`config.mk`:
```
export PLATFORM = asap7
export DESIGN_NAME = mant_sub_norm24
export DESIGN_NICKNAME = d
export VERILOG_FILES = /design/src/rtl/mant_sub_norm24_pkg.sv /design/src/rtl/mant_sub_norm24_cla_sub24.sv /design/src/rtl/mant_sub_norm24.sv
export SDC_FILE = /design/constraint.sdc
export NUM_CORES = 1
export LEC_CHECK = 0
export BUFFER_PORTS_ARGS = -buffer_cell BUFx2_ASAP7_75t_R
export CORE_ASPECT_RATIO = 1.4
export CORE_MARGIN = 1
export CORE_UTILIZATION = 40
export CORNER = TC
export DETAILED_ROUTE_END_ITERATION = 10
export GPL_ROUTABILITY_DRIVEN = 0
export HOLD_SLACK_MARGIN = 8.0
export PLACE_DENSITY = 0.61
export SETUP_SLACK_MARGIN = 15.0
export SYNTH_ARGS = -nofsm -noshare
export SYNTH_HDL_FRONTEND = slang
export SYNTH_SLANG_ARGS = --single-unit
```
`constraint.sdc`:
```
# times in ps, capacitances in fF
create_clock -name clk -period 1627 [get_ports clk]
set_input_delay 162.7 -clock clk [delete_from_list [all_inputs] [get_ports clk]]
set_output_delay 162.7 -clock clk [all_outputs]
set_load 2 [all_outputs]
```
`src/rtl/mant_sub_norm24_pkg.sv`:
```
// mant_sub_norm24_pkg: shared widths and FSM encoding for the mantissa subtract/normalise stage
package mant_sub_norm24_pkg;
    localparam int W  = 24;
    localparam int EW = 8;
    localparam int SW = 5;
    typedef enum logic [1:0] {IDLE = 2'd0, SUB = 2'd1, NORM = 2'd2, DONE = 2'd3} state_t;
endpackage

```
`src/rtl/mant_sub_norm24_cla_sub24.sv`:
```
// cla_sub24: combinational subtractor a + ~b + 1 built from generate/propagate terms
module cla_sub24
    import mant_sub_norm24_pkg::*;
(
    input  logic [W-1:0] a,
    input  logic [W-1:0] b,
    output logic [W-1:0] diff,
    output logic         cout
);
    logic [W-1:0] g, p;
    logic         cy;
    assign g = a & ~b;
    assign p = a ^ ~b;
    always_comb begin
        cy = 1'b1;
        diff = '0;
        for (int i = 0; i < W; i++) begin
            diff[i] = p[i] ^ cy;
            cy = g[i] | (p[i] & cy);
        end
        cout = cy;
    end
endmodule

```
`src/rtl/mant_sub_norm24.sv`:
```
// mant_sub_norm24: forms |a-b| with sign, then normalises left one bit per cycle
//  while decrementing the shared exponent (never below zero).
module mant_sub_norm24
    import mant_sub_norm24_pkg::*;
(
    input  logic          clk,
    input  logic          rst_n,
    input  logic          in_valid,
    output logic          in_ready,
    input  logic [W-1:0]  in_a,
    input  logic [W-1:0]  in_b,
    input  logic [EW-1:0] in_exp,
    output logic          out_valid,
    input  logic          out_ready,
    output logic [W-1:0]  out_mant,
    output logic [EW-1:0] out_exp,
    output logic          out_sign,
    output logic          out_zero,
    output logic          out_denorm,
    output logic [SW-1:0] out_shift
);
    state_t       state, nstate;
    logic [W-1:0] ra, rb, d_ab, d_ba;
    logic         c_ab, c_ba, eq, norm_done;
    cla_sub24 u_ab (.a(ra), .b(rb), .diff(d_ab), .cout(c_ab));
    cla_sub24 u_ba (.a(rb), .b(ra), .diff(d_ba), .cout(c_ba));
    // both directions carry out only when the operands are equal
    assign eq        = c_ab & c_ba;
    assign norm_done = out_mant[W-1] | (out_exp == '0);
    assign in_ready  = (state == IDLE);
    always_comb begin
        nstate = state;
        case (state)
            IDLE:    nstate = in_valid ? SUB : IDLE;
            SUB:     nstate = eq ? DONE : NORM;
            NORM:    nstate = norm_done ? DONE : NORM;
            default: nstate = (out_valid & out_ready) ? IDLE : DONE;
        endcase
    end
    always_ff @(posedge clk) begin
        if (!rst_n) state <= IDLE;
        else        state <= nstate;
    end
    always_ff @(posedge clk) begin
        if (!rst_n) begin
            ra         <= '0;
            rb         <= '0;
            out_valid  <= 1'b0;
            out_mant   <= '0;
            out_exp    <= '0;
            out_sign   <= 1'b0;
            out_zero   <= 1'b0;
            out_denorm <= 1'b0;
            out_shift  <= '0;
        end else begin
            case (state)
                IDLE: if (in_valid) begin
                    ra        <= in_a;
                    rb        <= in_b;
                    out_exp   <= in_exp;
                    out_shift <= '0;
                end
                SUB: begin
                    out_mant <= c_ab ? d_ab : d_ba;
                    out_sign <= ~c_ab;
                    out_zero <= eq;
                    if (eq) out_exp <= '0;
                end
                NORM: if (!norm_done) begin
                    out_mant  <= out_mant << 1;
                    out_exp   <= out_exp - EW'(1);
                    out_shift <= out_shift + SW'(1);
                end
                default: begin
                    // valid rises one cycle after entering DONE, with denorm captured alongside
                    if (!out_valid) begin
                        out_valid  <= 1'b1;
                        out_denorm <= ~out_mant[W-1] & ~out_zero;
                    end else if (out_ready) begin
                        out_valid <= 1'b0;
                    end
                end
            endcase
        end
    end
endmodule

```
==> results of run 1 <==
==> cell families after synthesis <==
group           after synthesis
buf+inv                     142
compound gates              276
simple gates                186
flops                        91
xor+xnor                     39
fa+ha+maj                    20
==> worst reg2reg max path, delay by kind of cell, from the launching register on <==
| family | cells | stage delay (ps) |
|---|---|---|
| adder cells (fa/ha/maj) | 2 | 58 |
| XOR/XNOR | 1 | 27 |
| buffers and inverters | 3 | 164 |
| AO/OA/AOI/OAI | 13 | 387 |
| flip-flops | 1 | 79 |
| AND/OR/NAND/NOR | 1 | 10 |
==> final cells by class <==
class | instances | area, µm²
fillers | 1223 | 122
inverters | 96 | 4.32
well taps | 130 | 3.79
flip-flops and latches | 91 | 26.5
repair buffers | 104 | 7.63
clock inverters | 4 | 0.379
multi-input cells | 521 | 56.0
clock buffers | 12 | 1.36
==> synth_stat cells (5+ instances only) <==
cell	number	area share, %
AO21x1	97	9.4
DFFHQNx1	91	29
INVx1	90	4.4
OA211x2	86	11
BUFx2	45	3.6
NAND2x1	43	4.2
AND2x2	36	3.5
XNOR2x2	33	5.9
OR3x1	31	3.0
OA21x2	30	3.4
AND3x1	27	2.6
NOR2x1	19	1.8
MAJx2	18	2.6
OAI21x1	17	2.2
AND4x1	13	1.5
AO221x1	10	1.6
AOI211x1	8	1.6
OR2x2	7	0.68
AO32x1	6	0.78
AOI21x1	6	0.78
INVx2	5	0.32
XOR2x2	5	0.89
==> power by group <==
part | internal [mW] | leakage (nW) | switching (mW)
logic | 0.106 | 60.4 | 0.0915
registers | 0.0879 | 20.5 | 0.0126
clock network | 0.0162 | 2.11 | 0.0240
total | 0.210 | 83.0 | 0.128
==> state kept, by name (all words and copies together), names as in the netlist <==
register,cells
out_shift,5
state,2
out_zero,1
out_valid,1
out_mant,24
ra,24
out_sign,1
out_denorm,1
out_exp,8
rb,24
==> routing by layer <==
metal | GRT usage [%] | vias to the layer above | wire length [µm]
M1 | - | 2790 | -
M2 | 18.5 | 3811 | 785
M3 | 17.6 | 285 | 992
M4 | 2.32 | 56 | 141
M5 | 2.09 | 0 | 53
M6 | 0 | 0 | 0
M7 | 0 | - | 0
==> stage by stage <==
stage | cell area (µm²) | std cells | hold WS (ps)
6_report | 100 | 958 | 57.6
5_1_grt | 100 | 958 | 60.3
4_1_cts | 100 | 958 | 58.3
3_5_place_dp | 98.3 | 942 | 58.0
3_3_place_gp | 98.3 | 942 | 58.1
2_1_floorplan | 90.2 | 754 | 56.4
==> final timing paths <==
check | to | start | cells after the start | slack (ps)
hold reg to reg | out_mant[12] | out_mant[12] | 1 | 58
hold / removal | out_mant[12] | out_mant[12] | 1 | 58
setup / recovery | out_mant[16] | ra[3] | 20 | 890
setup reg to reg | out_mant[16] | ra[3] | 20 | 890
==> impl_metrics.yaml, run 1 <==
synthesis:
  synth_comb_area_leader: "compound AO/OA/AOI/OAI gates"
  syn_area_um2: 90.2
  synthCells: 754
  syn_avg_cell_area_um2: 0.120
  yosysUniqueCellTypes: 42
  synth_ff_type: "DFFHQNx1"
  postSynthNetCount: 815
  yosysWarnings: 1
  synth-compound-area-share_pct: 33.6
  synth_xor_area_share_pct: 6.95
  ys_seq_area_share_pct: 29.4
  yosys.area_share.simple_pct: 18.6
  synthAdderAreaFrac_pct: 3.01
  async_reset_ff_share_pct: 0
  synth_seq_cells: 91
clock_network:
  cts.clk_slew.worst_paths_ps: 29
  cts_tree: "built"
  cts_hold_buf: 0
  postCtsSetupRepairBufs: 0
  cts_root_buffer: "BUFx4"
  clk_latency_ps: 67
  post_cts_resized: 0
  htree_levels: 3
  numCtsBuffers: 9
  clk_path_buf_depth: 2
  cts.sinks: 91
setup_path:
  crit_chain: "INVx4 > OA211x2 > AO21x1 > AO221x2 > OAI21x1 > AO22x2 > OA211x2 > AO21x2 > OA21x2 > OAI21x1 > MAJx3 > FAx1 > BUFx3 > INVx1 > OA211x2 > AO21x1 > XNOR2x2 > AO21x1 > OA21x2 > NOR2x1"
  endpoint_kind: "flop"
  critPathBufInv: 3
  worstPathMaxFanout: 34
  worstSetupStartpointType: "flop"
  required_ps: 1680
  crit_type: "reg -> reg"
  cp_slowest_cell: "DFFHQNx1"
  slowest_delay_ps: 79
  cp_top_family: "compound AO/OA/AOI/OAI gates"
  worst_ep_arrival_time_ps: 790
timing:
  final.period_utilization_pct: 45.3
  max_freq_mhz: 1360
  clock_skew_ps: 4.33
  worst-slew-pin-transition_ps: 213
  slew_viol_final: 0
  rsz0062_at_grt: "no"
  final.setup.tns_ps: 0
  relSlewSlack_pct: 33.4
  setup_ws_ps: 890
  setup_viol: 0
  period_needed_ps: 737
  hold_violations: 0
cells_and_area:
  final_cell_mix: "101 x BUFx2, 97 x AO21x1, 91 x DFFHQNx1"
  final_util_pct: 45.1
  synthToLayoutAreaGrowth_pct: 10.8
  antenna_cells: 0
  drive_above_1_share_pct: 43.4
  layout_commonest_cell: "BUFx2"
  layout.nets: 884
global_routing:
  grtUsageTotal_pct: 8.35
  overflow: 0
  first_global_vias: 6573
  grt_pass1_wl_um: 3150
  grt_max_degree: 88
routing:
  first_pass_iters: 3
  via_count: 6942
  wl_per_cell_um: 2.06
  final_antenna_net_count: 0
  first_iter_violations: 194
  routed_via_density: 7.25
  drc_errors: 0
  routed_wl_um: 1970
placed_design:
  hpwl_um: 1460
  dp_slack_ps: 904
  port-buffer-count: 101
pwr:
  ir_worst_vdd_v: 0.000803
  cellPowerDensity_mw_per_mm2: 3380
  power_mw: 0.338
  p_leak_nw: 83.0
run:
  cap_violations: 0
floorplanning:
  start_util_pct: 40.7
  coreArea_um2: 222
  io_pins: 102
  dieArea_um2: 290
  rows: 65
  die_h_um: 19.8
  die_w_um: 14.7
outcome:
  outcome: "complete, no violations"
hold_path:
  hp-class: "reg -> reg"
Power figures use the tool's default switching activity.
==> run 2: changes to the inputs <==
--- a/config.mk
+++ b/config.mk
@@ -5,6 +5,7 @@
 export SDC_FILE = /design/constraint.sdc
 export NUM_CORES = 1
 export LEC_CHECK = 0
+export ABC_AREA = 1
 export BUFFER_PORTS_ARGS = -buffer_cell BUFx2_ASAP7_75t_R
 export CORE_ASPECT_RATIO = 1.4
 export CORE_MARGIN = 1
@@ -13,7 +14,7 @@
 export DETAILED_ROUTE_END_ITERATION = 10
 export GPL_ROUTABILITY_DRIVEN = 0
 export HOLD_SLACK_MARGIN = 8.0
-export PLACE_DENSITY = 0.61
+export PLACE_DENSITY = 0.63
 export SETUP_SLACK_MARGIN = 15.0
 export SYNTH_ARGS = -nofsm -noshare
 export SYNTH_HDL_FRONTEND = slang
==> constraint.sdc (replaced) <==
# times in ps, capacitances in fF
create_clock -name clk -period 650 [get_ports clk]
set_input_delay 65 -clock clk [delete_from_list [all_inputs] [get_ports clk]]
set_output_delay 65 -clock clk [all_outputs]
set_load 2 [all_outputs]
==> impl_metrics.yaml, run 2 <==
routing:
  routed_wl_um: 1620
  route.m4.wl_um: 98
  routed_via_density: 6.12
  first_pass_iters: 3
  wl_per_cell_um: 1.63
  drc_errors: 0
  final_antenna_net_count: 0
  m2Wirelength_um: 659
  via_count: 6090
  wl_m3_um: 793
  first_iter_violations: 59
synthesis:
  ys_seq_area_share_pct: 30.6
  yosys.area.top_type: "DFFHQNx1"
  syn_area_um2: 86.9
  yosysWarnings: 1
  synth_ff_type: "DFFHQNx1"
  synth_common_cells: "122 x INVx1, 111 x OA21x2, 91 x DFFHQNx1"
  synth_top_cell_area_share_pct: 30.6
  synth_most_common_cell: "INVx1"
  yosysUniqueCellTypes: 32
  synth_comb_area_leader: "compound AO/OA/AOI/OAI gates"
  synth_xor_area_share_pct: 4.99
  async_reset_ff_share_pct: 0
  synthCells: 746
  synth-compound-area-share_pct: 37.0
  synth_seq_cells: 91
  synthTopCellsByArea: "DFFHQNx1 31%, OA21x2 13%, AOI21x1 7.8%, NOR2x1 7.2%, OAI21x1 7.0%"
  postSynthNetCount: 807
  syn_avg_cell_area_um2: 0.116
  yosys.area_share.simple_pct: 16.9
  synthAdderAreaFrac_pct: 0.235
clock_network:
  cts_hold_buf: 0
  cts.sinks: 91
  cts_root_buffer: "BUFx4"
  numCtsBuffers: 9
  cts.clk_slew.worst_paths_ps: 28
  htree_levels: 3
  clk_latency_ps: 68
  clk_path_buf_depth: 2
  cts_tree: "built"
floorplanning:
  start_util_pct: 40.5
  die_w_um: 14.5
  coreArea_um2: 215
  rows: 64
  io_pins: 102
  die_h_um: 19.4
  dieArea_um2: 281
setup_path:
  cp_slowest_cell: "DFFHQNx1"
  worstPathMaxFanout: 10
  slowest_delay_ps: 76
  cpMostUsedCell: "AOI21x1"
  crit_type: "reg -> reg"
  endpoint_kind: "flop"
  worst_ep_arrival_time_ps: 692
  required_ps: 700
  worstSetupStartpointType: "flop"
placed_design:
  hpwl_um: 1240
  dp_cells: 969
  dp_slack_ps: -16.7
  port-buffer-count: 101
run:
  cap_violations: 0
hold_path:
  hp-class: "in -> reg"
timing:
  hold_violations: 0
  slew_viol_final: 0
  period_needed_ps: 641
  setup_viol: 0
  relSlewSlack_pct: 37.6
  rsz0062_at_grt: "yes"
  clock_skew_ps: 5.32
  setup_ws_ps: 8.58
  worst-slew-pin-transition_ps: 200
  final.period_utilization_pct: 98.7
  hold_ws_ps: 16.8
  max_freq_mhz: 1560
cells_and_area:
  multiInputGateArea_um2: 51.5
  final_cell_mix: "119 x INVx1, 111 x OA21x2, 101 x BUFx2"
  final_cells: 995
  synthToLayoutAreaGrowth_pct: 16.1
  layout_commonest_cell: "INVx1"
  final_util_pct: 47.0
  fillCellCount: 1203
  reg_top3: "out_mant (24), ra (24), rb (24)"
  antenna_cells: 0
  layout.nets: 923
  seqCellArea_um2: 26.5
  drive_above_1_share_pct: 40.5
global_routing:
  grtUsageTotal_pct: 7.19
  overflow: 0
  grt_max_degree: 62
  first_global_vias: 5983
  grt_pass1_wl_um: 2670
pwr:
  ir_worst_vdd_v: 0.00249
  p_leak_nw: 86.5
  cellPowerDensity_mw_per_mm2: 10400
  power_mw: 1.05
outcome:
  outcome: "complete, no violations"
run 2: changes by cell type in the layout (fill, tap and decap cells not counted), sizes merged, moves of 24 or more:
cell / before / now
AO21: 99 / 64
AOI21: 6 / 58
BUF: 116 / 151
INV: 100 / 139
NOR2: 20 / 84
OA21: 30 / 111
OA211: 86 / 3
OAI21: 17 / 52
OR3: 32 / 5
XNOR2: 34 / 10
run 2: final cells by class:
type                            instances  area share [%]
Inverter                              134            6.26
Timing Repair inverter                  1          0.0867
Clock buffer                           12            1.34
Clock inverter                          4           0.376
Timing Repair Buffer                  139            10.9
Sequential cell                        91            26.3
Tap cell                              128            3.70
Multi-Input combinational cell        486            51.0
run 2: per-stage QoR:
stage / TNS [ps] / area, µm²
6_report: 0 / 101
5_1_grt: -464 / 101
4_1_cts: 0 / 100
3_5_place_dp: -191 / 97.8
3_3_place_gp: -117 / 97.8
2_1_floorplan: 0 / 87.0
run 2: path summary, 6_finish.rpt:
path | start | to | slack, ps | depth (start not counted)
setup / recovery | ra[1] | out_mant[10] | 9 | 31
hold / removal | in_b[2] | rb[2] | 17 | 2
setup reg to reg | ra[1] | out_mant[10] | 9 | 31
hold reg to reg | out_shift[0] | out_shift[0] | 65 | 1
run 2: routing by layer:
metal	up-vias	track usage [%]	part of all wire [%]
M7	-	0	0
M3	188	14.3	49
M4	64	2.21	6.0
M6	0	0	0
M2	3196	15.7	41
M5	0	2.89	4.4
M1	2642	-	-
run 2: kinds of logic (layout without fill, tap and decap cells):
family / count (synthesis) / after routing
fa+ha+maj: 1 / 1
buf+inv: 169 / 290
compound gates: 301 / 301
simple gates: 157 / 157
xor+xnor: 27 / 27
flops: 91 / 91
run 2: power by group:
group          internal (mW)  switching (mW)
clock                 0.0406          0.0591
combinational          0.337           0.341
sequential             0.244          0.0299
total                  0.622           0.430
run 2: what timing repair did:
item | 4_1_cts | 5_1_grt
gates cloned | 1 | 1
setup endpoints to repair | 22 | 31
pin swaps | 3 | 6
setup buffers | 4 | 6
gates resized for setup | 7 | 10
run 2: critical path: cells and delay by family (launching register included):
family | cells | cell delay, ps
AO/OA/AOI/OAI | 25 | 380
flip-flops | 1 | 76
buffers and inverters | 2 | 66
XOR/XNOR | 1 | 36
AND/OR/NAND/NOR | 2 | 33
adder cells (fa/ha/maj) | 1 | 27
